$ cat config.mk
export PLATFORM = ihp-sg13g2
export DESIGN_NAME = alu_shift_issue_flat
export DESIGN_NICKNAME = d
export VERILOG_FILES = /design/src/rtl/alu_shift_issue_pkg.sv /design/src/rtl/alu_shift_issue_if.sv /design/src/rtl/alu_shift_issue_amt_norm.sv /design/src/rtl/alu_shift_issue.sv /design/src/flat_wrapper.sv
export SDC_FILE = /design/constraint.sdc
export NUM_CORES = 1
export LEC_CHECK = 0
export BUFFER_PORTS_ARGS = -buffer_cell sg13g2_buf_1
export CAP_MARGIN = 20
export CORE_MARGIN = 24
export CORE_UTILIZATION = 35
export DETAILED_ROUTE_END_ITERATION = 8
export PLACE_DENSITY = 0.71
export SETUP_SLACK_MARGIN = 0.4
export SLEW_MARGIN = 20
export SYNTH_ARGS = -nofsm -noshare
export SYNTH_HDL_FRONTEND = slang
export SYNTH_SLANG_ARGS = --single-unit
$ cat constraint.sdc
create_clock -name clk -period 1.75 [get_ports clk]
set_clock_uncertainty 0.2 [all_clocks]
set_input_delay 0.35 -clock clk [delete_from_list [all_inputs] [get_ports clk]]
set_output_delay 0.35 -clock clk [all_outputs]
set_load 0.02 [all_outputs]
$ cat src/rtl/alu_shift_issue_pkg.sv
// Shared constants for the shift-ALU issue stage: data width, opcode encodings
// and the legal-opcode test.
package alu_pkg;

    localparam int unsigned DATA_W = 16;
    localparam int unsigned OPC_W  = 4;

    localparam logic [OPC_W-1:0] OP_NOP = 4'h0;
    localparam logic [OPC_W-1:0] OP_SLL = 4'h6;
    localparam logic [OPC_W-1:0] OP_SAR = 4'h7;
    localparam logic [OPC_W-1:0] OP_ROL = 4'h8;
    localparam logic [OPC_W-1:0] OP_ROR = 4'h9;

    function automatic logic is_legal_shift_op(input logic [OPC_W-1:0] op);
        return (op == OP_SLL) || (op == OP_SAR) || (op == OP_ROL) || (op == OP_ROR);
    endfunction

endpackage

$ cat src/rtl/alu_shift_issue_if.sv
// Request/response bundle between the issuer and the shift-ALU issue stage.
interface alu_shift_issue_if
    import alu_pkg::*;
#(
    parameter int unsigned TAG_W = 4
);
    logic              in_valid;
    logic              in_ready;
    logic [DATA_W-1:0] in_a;
    logic [DATA_W-1:0] in_b;
    logic [OPC_W-1:0]  in_opcode;
    logic [TAG_W-1:0]  in_tag;
    logic              out_valid;
    logic              out_ready;
    logic [DATA_W-1:0] out_result;
    logic [TAG_W-1:0]  out_tag;
    logic              out_err;

    modport master (
        output in_valid, in_a, in_b, in_opcode, in_tag, out_ready,
        input  in_ready, out_valid, out_result, out_tag, out_err
    );

    modport slave (
        input  in_valid, in_a, in_b, in_opcode, in_tag, out_ready,
        output in_ready, out_valid, out_result, out_tag, out_err
    );
endinterface

$ cat src/rtl/alu_shift_issue_amt_norm.sv
// Combinational shift-amount normaliser: clamps SLL/SAR amounts at the data
// width, reduces rotate amounts mod 16, and squashes illegal opcodes to NOP.
module alu_shift_amt_norm
    import alu_pkg::*;
(
    input  logic [OPC_W-1:0]  opcode,
    input  logic [DATA_W-1:0] raw_b,
    output logic [DATA_W-1:0] norm_b_c,
    output logic [OPC_W-1:0]  norm_op_c,
    output logic              err_c
);
    localparam logic [DATA_W-1:0] SHIFT_MAX = DATA_W'(DATA_W);

    always_comb begin
        norm_b_c  = '0;
        norm_op_c = OP_NOP;
        err_c     = !is_legal_shift_op(opcode);
        case (opcode)
            OP_SLL, OP_SAR: begin
                norm_op_c = opcode;
                norm_b_c  = (raw_b >= SHIFT_MAX) ? SHIFT_MAX : raw_b;
            end
            OP_ROL, OP_ROR: begin
                norm_op_c = opcode;
                norm_b_c  = {12'b0, raw_b[3:0]};
            end
            default: begin
                norm_op_c = OP_NOP;
                norm_b_c  = '0;
            end
        endcase
    end
endmodule

$ cat src/rtl/alu_shift_issue.sv
// Two-stage issue/retire wrapper around an external combinational shift ALU:
// S1 drives the ALU operands, S2 captures the result for the downstream consumer.
module alu_shift_issue
    import alu_pkg::*;
#(
    parameter int unsigned TAG_W = 4,
    parameter int unsigned CNT_W = 16
) (
    input  logic              clk,
    input  logic              rst,
    alu_shift_issue_if.slave  bus,
    output logic [DATA_W-1:0] alu_a,
    output logic [DATA_W-1:0] alu_b,
    output logic [OPC_W-1:0]  alu_opcode,
    input  logic [DATA_W-1:0] alu_result,
    output logic              busy,
    output logic [CNT_W-1:0]  retired
);
    logic              s1_valid;
    logic              s1_err;
    logic [TAG_W-1:0]  s1_tag;
    logic              s2_valid;
    logic              s2_err;
    logic [TAG_W-1:0]  s2_tag;
    logic [DATA_W-1:0] s2_result;

    logic              s1_adv;
    logic              s2_adv;
    logic [DATA_W-1:0] norm_b;
    logic [OPC_W-1:0]  norm_op;
    logic              norm_err;

    alu_shift_amt_norm u_norm (
        .opcode    (bus.in_opcode),
        .raw_b     (bus.in_b),
        .norm_b_c  (norm_b),
        .norm_op_c (norm_op),
        .err_c     (norm_err)
    );

    // Backpressure ripples from the output register back to the request port.
    assign s2_adv       = !s2_valid || bus.out_ready;
    assign s1_adv       = !s1_valid || s2_adv;
    assign bus.in_ready = s1_adv && !rst;

    // S1: issue register feeding the ALU.
    always_ff @(posedge clk) begin
        if (rst) begin
            s1_valid   <= 1'b0;
            s1_err     <= 1'b0;
            s1_tag     <= '0;
            alu_a      <= '0;
            alu_b      <= '0;
            alu_opcode <= OP_NOP;
        end else if (s1_adv) begin
            s1_valid <= bus.in_valid;
            if (bus.in_valid) begin
                s1_err     <= norm_err;
                s1_tag     <= bus.in_tag;
                alu_a      <= bus.in_a;
                alu_b      <= norm_b;
                alu_opcode <= norm_op;
            end
        end
    end

    // S2: result register; the ALU output reflects the current S1 contents.
    always_ff @(posedge clk) begin
        if (rst) begin
            s2_valid  <= 1'b0;
            s2_err    <= 1'b0;
            s2_tag    <= '0;
            s2_result <= '0;
        end else if (s2_adv) begin
            s2_valid <= s1_valid;
            if (s1_valid) begin
                s2_err    <= s1_err;
                s2_tag    <= s1_tag;
                s2_result <= s1_err ? '0 : alu_result;
            end
        end
    end

    always_ff @(posedge clk) begin
        if (rst) begin
            retired <= '0;
        end else if (s2_valid && bus.out_ready) begin
            retired <= retired + CNT_W'(1);
        end
    end

    assign bus.out_valid  = s2_valid;
    assign bus.out_result = s2_result;
    assign bus.out_tag    = s2_tag;
    assign bus.out_err    = s2_err;
    assign busy           = s1_valid || s2_valid;
endmodule

$ cat src/flat_wrapper.sv
// flat-port wrapper written by rule: the top's interface ports become plain ports
module alu_shift_issue_flat import alu_pkg::*;
#(
    parameter int unsigned TAG_W = 4,
    parameter int unsigned CNT_W = 16
)
  (clk, rst, alu_a, alu_b, alu_opcode, alu_result, busy, retired, bus_in_valid, bus_in_a, bus_in_b, bus_in_opcode, bus_in_tag, bus_out_ready, bus_in_ready, bus_out_valid, bus_out_result, bus_out_tag, bus_out_err);
  alu_shift_issue_if #(.TAG_W(TAG_W)) bus_i ();
  input  logic clk;
  input  logic rst;
  output logic [DATA_W-1:0] alu_a;
  output logic [DATA_W-1:0] alu_b;
  output logic [OPC_W-1:0] alu_opcode;
  input  logic [DATA_W-1:0] alu_result;
  output logic busy;
  output logic [CNT_W-1:0] retired;
  input wire logic [$bits(bus_i.in_valid)-1:0] bus_in_valid;
  input wire logic [$bits(bus_i.in_a)-1:0] bus_in_a;
  input wire logic [$bits(bus_i.in_b)-1:0] bus_in_b;
  input wire logic [$bits(bus_i.in_opcode)-1:0] bus_in_opcode;
  input wire logic [$bits(bus_i.in_tag)-1:0] bus_in_tag;
  input wire logic [$bits(bus_i.out_ready)-1:0] bus_out_ready;
  output wire logic [$bits(bus_i.in_ready)-1:0] bus_in_ready;
  output wire logic [$bits(bus_i.out_valid)-1:0] bus_out_valid;
  output wire logic [$bits(bus_i.out_result)-1:0] bus_out_result;
  output wire logic [$bits(bus_i.out_tag)-1:0] bus_out_tag;
  output wire logic [$bits(bus_i.out_err)-1:0] bus_out_err;
  assign bus_i.in_valid = bus_in_valid;
  assign bus_i.in_a = bus_in_a;
  assign bus_i.in_b = bus_in_b;
  assign bus_i.in_opcode = bus_in_opcode;
  assign bus_i.in_tag = bus_in_tag;
  assign bus_i.out_ready = bus_out_ready;
  assign bus_in_ready = bus_i.in_ready;
  assign bus_out_valid = bus_i.out_valid;
  assign bus_out_result = bus_i.out_result;
  assign bus_out_tag = bus_i.out_tag;
  assign bus_out_err = bus_i.out_err;
  alu_shift_issue #(.TAG_W(TAG_W), .CNT_W(CNT_W)) u_core (.clk(clk), .rst(rst), .bus(bus_i), .alu_a(alu_a), .alu_b(alu_b), .alu_opcode(alu_opcode), .alu_result(alu_result), .busy(busy), .retired(retired));
endmodule
==> results of run 1 <==
==> metrics by stage <==
| step | utilization [%] | power [uW] |
|---|---|---|
| final | 52.3 | 3620 |
| after floorplan | - | 2340 |
| after global routing | 52.3 | 3770 |
| after detailed placement | 45.1 | 2440 |
| after CTS | 51.6 | 3650 |
| after global placement | 45.1 | 2430 |
==> cell usage in the layout (no fill, tap or decap), types with 2 or more instances in the layout <==
master           n
tiehi           68
a21oi_2          2
nand2b_1         2
nand2_2          2
tielo           11
nor4_1           3
xor2_1           6
a21oi_1         55
inv_1           23
nor2_1          13
nand4_1          2
buf_8           19
and3_1           2
and4_1           2
nand3_1         32
o21ai_1          6
buf_1          144
nor2b_1          3
buf_4            2
xnor2_1          2
mux2_1           8
nand2_1         74
dlygate4sd3_1   35
or3_1            6
dfrbpq_2         2
dfrbpq_1        66
nor4_2           2
buf_2           12
==> final timing paths <==
kind / startpoint / endpoint / slack, ns / depth (start not counted)
setup / recovery: u_core.bus.out_valid / bus_in_ready / 0.36 / 3
hold / removal: alu_result[4] / u_core.bus.out_result[4] / 0.01 / 3
setup reg to reg: u_core.bus.out_valid / u_core.retired[15] / 0.40 / 6
hold reg to reg: u_core.bus.out_tag[2] / u_core.bus.out_tag[2] / 0.10 / 2
==> layer usage <==
metal | up-vias | global-route usage [%] | share of wire [%]
Metal1 | 1638 | - | -
Metal2 | 1313 | 15.7 | 55
Metal3 | 33 | 10.4 | 44
Metal4 | 0 | 0 | 0.74
Metal5 | - | 0 | 0
==> worst max-delay path: stages (launching register included) <==
cell and delay, ns:
dfrbpq_2 0.20, nand3b_1 0.11, nor2b_2 0.11, buf_4 0.09
==> cells by family after synthesis <==
kind of cell	share of synthesized area (%)
simple gates	21.7
flops	57.9
compound gates	9.94
buf+inv	5.62
xor+xnor	2.02
mux	2.52
other cells	0.252
==> registers in the layout, indices dropped and copies added, names as in the netlist, 3 cells and up <==
| name | flops |
|---|---|
| u_core.alu_a | 16 |
| u_core.bus.out_result | 16 |
| u_core.retired | 16 |
| u_core.alu_b | 5 |
| u_core.bus.out_tag | 4 |
| u_core.s1_tag | 4 |
| u_core.alu_opcode | 3 |
==> power by group <==
group	switching (uW)	total [uW]	internal, uW
clock	440	1150	709
combinational	165	291	126
sequential	16.3	2180	2170
total	621	3620	3000
==> area by class of cell <==
class,instances,area (um^2),area share (%)
clock buffer,17,392,4.69
timing repair buffer,195,1810,21.6
inverter,11,59.9,0.716
tie,79,573,6.85
clock inverter,12,65.3,0.781
multi-input combinational,228,2130,25.4
sequential,68,3330,39.9
==> repair_timing <==
item | in CTS | in global routing
pin swaps | 1 | 4
hold buffers | 31 | 4
resized for setup | 8 | 8
endpoints found under the hold margin | 31 | 4
setup endpoints to repair | 32 | 28
setup buffers | 6 | 3
==> impl_metrics.tcl, run 1 <==
set metrics [dict create \
    cp_data_arrival_time_ns 0.84 \
    rows 33 \
    p_leak_uw 0.519 \
    cts_tree "built" \
    worstPathMaxFanout 3 \
    port-buffer-count 124 \
    postPlaceCellArea_um2 7210 \
    drv_fanout 1 \
    synth_flop_cell "dfrbpq_1" \
    path_clk_slew_ns 0.03 \
    synth_area_leaders "dfrbpq_1 58%, nand2_1 9.6%, a21oi_1 9.0%, nand3_1 5.0%, buf_1 3.9%" \
    postRouteAntennaNets 0 \
    initial_core_util_pct 36.0 \
    grt_antenna_before_repair 0 \
    hold_viol 0 \
    globalRouteOverflowTotal 0 \
    antenna_cells 0 \
    fin_nets 660 \
    synthCells 342 \
    dr.pass1.iters 4 \
    dr_wl_metal3_mm 6.45 \
    post-place-ws_ns 0.150 \
    yosysTopAreaCell "dfrbpq_1" \
    area_delta_synth_final_pct 45.4 \
    yosys_warnings 1 \
    min_period_ns 1.39 \
    drv_cap 0 \
    die_y_um 176 \
    stdcell_area_um2 8360 \
    dieArea_um2 31000 \
    synthTopCellsByCount "76 x nand2_1, 68 x dfrbpq_1, 57 x a21oi_1" \
    worst_slack_ns 0.355 \
    yosysMostFrequentCell "nand2_1" \
    grt_max_degree 17 \
    n_fill_cell 922 \
    taps 0 \
    grt_pass1_vias 3155 \
    synth_area_um2 5750 \
    dp_hpwl_mm 11.5 \
    crit_required_ns 1.20 \
    avgSynthCellArea_um2 16.8 \
    vias 2984 \
    rsz0062_at_grt "yes" \
    synth_top_area_share_pct 57.9 \
    setup_tns_ns 0 \
    drt-wirelength-per-cell_um 23.8 \
    drt_iter0_drc 128 \
    cts_root_buf "buf_4" \
    gp_congestion 0.598 \
    hold_ws_ns 0.0101 \
    synth-seq-cells 68 \
    metal4_wirelength_um 107 \
    chipWidth_um 176 \
    io_pins 136 \
    synth_cell_types 26 \
    drc_errors 0 \
    routed_wirelength_mm 14.5 \
    clockBufferDepth 2 \
    endpoint_kind "primary output" \
    wl_metal2_mm 7.99 \
    vias_per_cell 4.89 \
    violations "fanout limit" \
    final_cell_count_no_fill 610 \
    cts_made_buffers 17 \
    coreArea_um2 16000 \
    cp-start-kind "register" \
    grt_first_pass_wirelength_mm 21.8 \
    fmax_ghz 0.717 \
    finalCritPeriodShare_pct 79.7 \
    setup_violations 0 \
    path_class "register to primary output" \
    drive_above_1_share_pct 7.21 \
    max_slew_margin_pct 89.9 \
    clk_latency_ns 0.33 \
    ir_drop_v 0.00662 \
    cts.htree.levels 4 \
    tightest_slew_ns 0.254 \
    cts.sinks 68 \
    grt_util_all_layers_pct 6.37 \
    dp.cells 537 \
    holdCritPathClass "input port to register" \
    report.final.slew_viol_count 0 \
    status "complete, but fails checks" \
    p_per_area_nw_per_um2 433 \
    ys_seq_area_share_pct 57.9 \
]
No activity file was read; power rests on OpenSTA's default activity.
==> run 2, diff against run 1 <==
- PLACE_DENSITY: 0.71 -> 0.73
- clock period: 1.75 -> 1.27 ns (I/O delays scaled with it)
==> run 2 against run 1 <==
The run ends with fanout limit, setup timing unresolved. Clock power is 40% higher. Global-route usage is 1.4 points higher. Setup slack worse by 0.48 ns. Combinational power is 110% higher. Clock-buffer cell count stayed put. Core utilization is 15 points higher. Final cell count is 16% higher. Register-to-register slack worse by 0.50 ns. Non-clock buffer count is 97 higher. Via count is 15% higher. Critical endpoint unchanged. Largest power group unchanged. Highest routed layer unchanged.
==> impl_metrics.tcl, run 2 (same netlist as run 1, synthesis figures left out) <==
set metrics [dict create \
    ir_drop_v 0.00779 \
    vias 3425 \
    n_fill_cell 738 \
    p_per_area_nw_per_um2 492 \
    postRouteAntennaNets 0 \
    dp_hpwl_mm 11.6 \
    slowest_delay_ns 0.19 \
    p_leak_uw 0.447 \
    postPlaceCellArea_um2 7550 \
    initial_core_util_pct 36.0 \
    cts.sinks 68 \
    rows 33 \
    final_cell_count_no_fill 707 \
    cp_num_buf_inv 2 \
    pwr-share-seq_pct 57.9 \
    status "complete, but fails checks" \
    area_delta_synth_final_pct 86.0 \
    cp_slowest_cell "dfrbpq_2" \
    taps 0 \
    coreArea_um2 16000 \
    globalRouteOverflowTotal 0 \
    endpoint_kind "primary output" \
    cts_root_buf "buf_4" \
    gp_congestion 0.592 \
    path_delay_family "simple AND/OR/NAND/NOR gates" \
    rsz0062_at_grt "yes" \
    drt-wirelength-per-cell_um 25.5 \
    fmax_ghz 0.716 \
    clk_latency_ns 0.33 \
    tightest_slew_ns 0.245 \
    min_period_ns 1.40 \
    routed_wirelength_mm 18.0 \
    worstPathMaxFanout 2 \
    cp_cell_sequence "nand3b_1 > buf_1 > nor2b_2 > buf_8" \
    p_sw_share_pct 18.0 \
    finalCritPeriodShare_pct 110 \
    io_pins 136 \
    p_sw_uw 945 \
    regArea_um2 3440 \
    grt_util_all_layers_pct 7.81 \
    holdCritPathClass "input port to register" \
    max_slew_margin_pct 90.2 \
    drt_iter0_drc 171 \
    multiInputGateArea_um2 2260 \
    crit_required_ns 0.82 \
    p_int_uw 4310 \
    path_class "register to primary output" \
    clockBufferDepth 2 \
    die_y_um 176 \
    path_clk_slew_ns 0.03 \
    violations "fanout limit, setup timing" \
    port-buffer-count 124 \
    vias_per_cell 4.84 \
    layout_commonest_cell "buf_1" \
    setup_tns_ns -1.44 \
    final_cell_mix "148 x buf_1, 90 x buf_8, 68 x tiehi" \
    report.final.slew_viol_count 0 \
    dp.cells 561 \
    drc_errors 0 \
    grt_antenna_before_repair 0 \
    cp_data_arrival_time_ns 0.94 \
    comb_power_share_pct 11.5 \
    clockPowerShare_pct 30.7 \
    antenna_cells 0 \
    grt_pass1_vias 3634 \
    chipWidth_um 176 \
    hold_viol 0 \
    fin_nets 757 \
    drive_above_1_share_pct 31.3 \
    dieArea_um2 31000 \
    dr.pass1.iters 7 \
    cts_tree "built" \
    cts.htree.levels 4 \
    stdcell_area_um2 10700 \
    drv_cap 0 \
    worst_slack_ns -0.126 \
    cts_made_buffers 17 \
    grt_max_degree 17 \
    grt_first_pass_wirelength_mm 26.7 \
    cp-start-kind "register" \
    setup_violations 23 \
    drv_fanout 1 \
]
==> run 2: cell count changes in the layout (fill, tap and decap cells not counted), moves of 4 or more <==
cell / delta
buf_2: +6
dfrbpq_2: +56
buf_1: +4
dfrbpq_1: -56
buf_8: +71
nand2_2: +30
buf_4: +5
dlygate4sd3_1: +8
nand2_1: -30
==> run 2: worst paths after layout <==
check | startpoint | endpoint | slack, ns | depth (start not counted)
setup / recovery | u_core.bus.out_valid | bus_in_ready | -0.13 | 4
hold / removal | bus_in_opcode[1] | u_core.alu_opcode[3] | 0.01 | 4
setup reg to reg | u_core.bus.out_valid | u_core.retired[13] | -0.10 | 8
hold reg to reg | u_core.s1_tag[1] | u_core.bus.out_tag[1] | 0.09 | 2
==> run 2: what timing repair did <==
item | CTS | global route
resized for setup | 224 | 5
setup endpoints to repair | 131 | 133
pin swaps | 19 | 5
hold endpoints to repair | 43 | 0
setup buffers | 58 | 16
hold buffers | 43 | 0
==> run 2: area by class of cell <==
type / instances / share of cell area [%]
tie cells: 79 / 5.36
inverters: 11 / 0.560
repair buffers: 292 / 36.5
clock inverters: 12 / 0.611
clock buffers: 17 / 3.66
multi-input cells: 228 / 21.1
flip-flops and latches: 68 / 32.1
==> run 2: per-layer routing <==
metal / GRT usage (%) / part of all wire [%] / routed length, um
Metal2: 21.3 / 59 / 10600
Metal3: 10.9 / 38 / 6940
Metal4: 0.320 / 2.6 / 474
Metal5: 0 / 0 / 0
==> run 2: worst register-to-register path, stage by stage (launching register included) <==
cell      delay [ns]
dfrbpq_2        0.19
buf_1           0.09
buf_2           0.09
and4_1          0.16
nand4_1         0.11
buf_4           0.12
buf_2           0.09
or3_1           0.15
a21oi_2         0.06
==> run 2: power by group through the flow <==
stage | Clock, uW | Combinational (uW) | Sequential (uW)
final | 1610 | 603 | 3040
after global routing | 1760 | 653 | 3050
after CTS | 1640 | 567 | 3040
after detailed placement | 0 | 352 | 3040
after global placement | 0 | 344 | 3030
after floorplan | 0 | 212 | 3070
==> run 2: through the flow <==
stage               power (uW)  worst slack, ns  hold slack [ns]  utilization (%)
finish                    5260           -0.126           0.0112             66.9
global route              5460           -0.197          0.00654             66.9
CTS                       5250           -0.140          -0.0285             66.1
detailed placement        3390           -0.121           0.0831             47.2
global placement          3380          -0.0966           0.0787             47.2
floorplan                 3280           -0.111           0.0743                -
==> run 3, diff against run 2 <==
--- a/config.mk
+++ b/config.mk
@@ -12,3 +12,3 @@
 export DETAILED_ROUTE_END_ITERATION = 8
-export PLACE_DENSITY = 0.73
+export PLACE_DENSITY = 0.67
 export SETUP_SLACK_MARGIN = 0.4
==> constraint.sdc (replaced) <==
create_clock -name clk -period 1.27 [get_ports clk]
set_clock_uncertainty 0.2 [all_clocks]
set_input_delay 0.0635 -clock clk [delete_from_list [all_inputs] [get_ports clk]]
set_output_delay 0.0635 -clock clk [all_outputs]
set_load 0.02 [all_outputs]
==> run 3 against run 2 <==
The run ends with hold timing, fanout limit, setup timing unresolved. Setup slack better by 0.098 ns. Critical endpoint is now u_core.retired[13]. Clock power hardly changed. Global-route usage is 0.31 points higher. Die area stayed put. Clock-buffer cell count stayed put. Largest power group unchanged. Flip-flop and latch count stayed put.
==> impl_metrics.tcl, run 3 (same netlist as run 1, synthesis figures left out) <==
set metrics [dict create \
    p_total_uw 5380 \
    worstPathMaxFanout 4 \
    reg2reg_slack_ns -0.03 \
    rows 33 \
    wl_metal2_mm 11.6 \
    chipWidth_um 176 \
    max_slew_margin_pct 89.4 \
    fmax_ghz 0.770 \
    pwr-share-seq_pct 56.6 \
    status "complete, but fails checks" \
    reg2reg_to "u_core.retired[13]" \
    endpoint_kind "register" \
    p_sw_uw 989 \
    drt_iter0_drc 281 \
    hold_ws_ns -0.122 \
    postRouteAntennaNets 0 \
    drv_fanout 1 \
    violations "hold timing, fanout limit, setup timing" \
    cts_root_buf "buf_4" \
    grt_first_pass_wirelength_mm 27.6 \
    final_cell_mix "143 x buf_1, 104 x buf_8, 68 x tiehi" \
    p_leak_uw 0.420 \
    postPlaceCellArea_um2 7530 \
    hold_buffers 45 \
    worst_slack_ns -0.0281 \
    tightest_slew_ns 0.266 \
    multiInputGateArea_um2 2520 \
    report.final.slew_viol_count 0 \
    holdCritPathClass "input port to register" \
    fin_nets 770 \
    ir_drop_v 0.00787 \
    routed_wirelength_mm 19.1 \
    min_from "bus_in_opcode[1]" \
    drv_cap 0 \
    n_fill_cell 660 \
    coreArea_um2 16000 \
    cp_data_arrival_time_ns 1.31 \
    grt_max_degree 17 \
    cp_cell_sequence "and4_1 > nand4_1 > buf_4 > buf_8 > o21ai_1 > a21oi_2" \
    metal4_wirelength_um 531 \
    area_delta_synth_final_pct 101 \
    path_delay_family "simple AND/OR/NAND/NOR gates" \
    taps 0 \
    finalCritPeriodShare_pct 102 \
    stdcell_area_um2 11600 \
    p_per_area_nw_per_um2 465 \
    die_y_um 176 \
    cts.htree.levels 4 \
    r2r_cells 6 \
    whs_path_depth 4 \
    topRoutingLayerUsed "Metal5" \
    hold_viol 9 \
    initial_core_util_pct 36.0 \
    p_sw_share_pct 18.4 \
    dr_wl_metal3_mm 6.86 \
    cts_made_buffers 17 \
    cts_tree "built" \
    comb_power_share_pct 13.3 \
    clockBufferDepth 2 \
    cp_slowest_cell "and4_1" \
    clockPowerShare_pct 30.1 \
    globalRouteOverflowTotal 0 \
    clk_latency_ns 0.34 \
    cp-start-kind "register" \
    cts.sinks 68 \
    io_pins 136 \
    rsz0062_at_grt "yes" \
    crit_required_ns 1.28 \
    regArea_um2 3440 \
    drc_errors 0 \
    min_period_ns 1.30 \
    grt_pass1_vias 3614 \
    holdPathEnd "u_core.alu_b[1]" \
    cp_num_buf_inv 2 \
    setup_violations 2 \
    path_class "register to register" \
    gp_congestion 0.566 \
    vias 3583 \
    dieArea_um2 31000 \
    slowest_delay_ns 0.20 \
    grt_antenna_before_repair 0 \
    dr.pass1.iters 4 \
    reg2reg_from "u_core.retired[0]" \
    grt_util_all_layers_pct 8.12 \
    port-buffer-count 124 \
    layout_commonest_cell "buf_1" \
    antenna_cells 0 \
    dp_hpwl_mm 11.4 \
    vias_per_cell 4.98 \
    p_int_uw 4390 \
    drt-wirelength-per-cell_um 26.5 \
    drive_above_1_share_pct 40.0 \
    path_clk_slew_ns 0.03 \
]
-- run 3: cell count changes in the layout (fill, tap and decap cells not counted), sizes merged --
cell and delta:
dlygate4sd3 +2, buf +11
-- run 3: metrics by stage --
step	worst slack, ns	setup TNS (ns)	util, %	instances	hold WS, ns
global route	-0.0882	-0.850	72.3	720	-0.132
global placement	-0.0409	-0.172	47.1	562	0.0305
CTS	-0.00357	-0.00357	68.7	690	-0.168
finish	-0.0281	-0.0429	72.3	720	-0.122
floorplan	-0.0995	-0.586	-	419	-0.0333
detailed placement	-0.0524	-0.308	47.1	562	0.0357
-- run 3: layout make-up --
type	instances	share of cell area [%]
flip-flops and latches	68	29.7
repair buffers	305	39.1
clock inverters	12	0.565
multi-input cells	228	21.8
tie cells	79	4.96
clock buffers	17	3.39
inverters	11	0.518
-- run 3: timing repair --
| item | CTS | global route |
|---|---|---|
| pin swaps | 32 | 25 |
| gates cloned | 0 | 0 |
| endpoints found under the hold margin | 59 | 9 |
| setup buffers | 54 | 30 |
| setup endpoints to repair | 132 | 133 |
| resized for setup | 276 | 58 |
-- run 3: worst max-delay path by stage --
stage / from / endpoint / slack (ns) / cells past startpoint
6_report: u_core.retired[0] / u_core.retired[13] / -0.03 / 6
5_1_grt: u_core.retired[0] / u_core.retired[15] / -0.09 / 5
2_1_floorplan: u_core.bus.out_valid / u_core.retired[12] / -0.1 / 6
4_1_cts: u_core.bus.out_valid / bus_in_ready / -0.004 / 5
3_5_place_dp: u_core.bus.out_valid / u_core.retired[15] / -0.05 / 4
3_3_place_gp: bus_out_ready / u_core.retired[15] / -0.04 / 5
-- run 3: tightest hold or removal path: stages --
cell and delay (ns):
buf_1 0.07, and4_2 0.13, nand3_1 0.05, a21oi_1 0.06
-- run 3: per-layer routing --
layer   vias to the layer above  global-route usage, %
Metal1                     1858                      -
Metal2                     1635                   23.4
Metal3                       88                   10.6
Metal4                        2                 0.0873
Metal5                        -                      0
-- run 3: power groups by stage --
stage	logic, uW	clock network, uW	registers [uW]
CTS	626	1650	3040
detailed placement	346	0	3040
finish	715	1620	3040
global route	765	1750	3050
global placement	342	0	3030
floorplan	197	0	3070
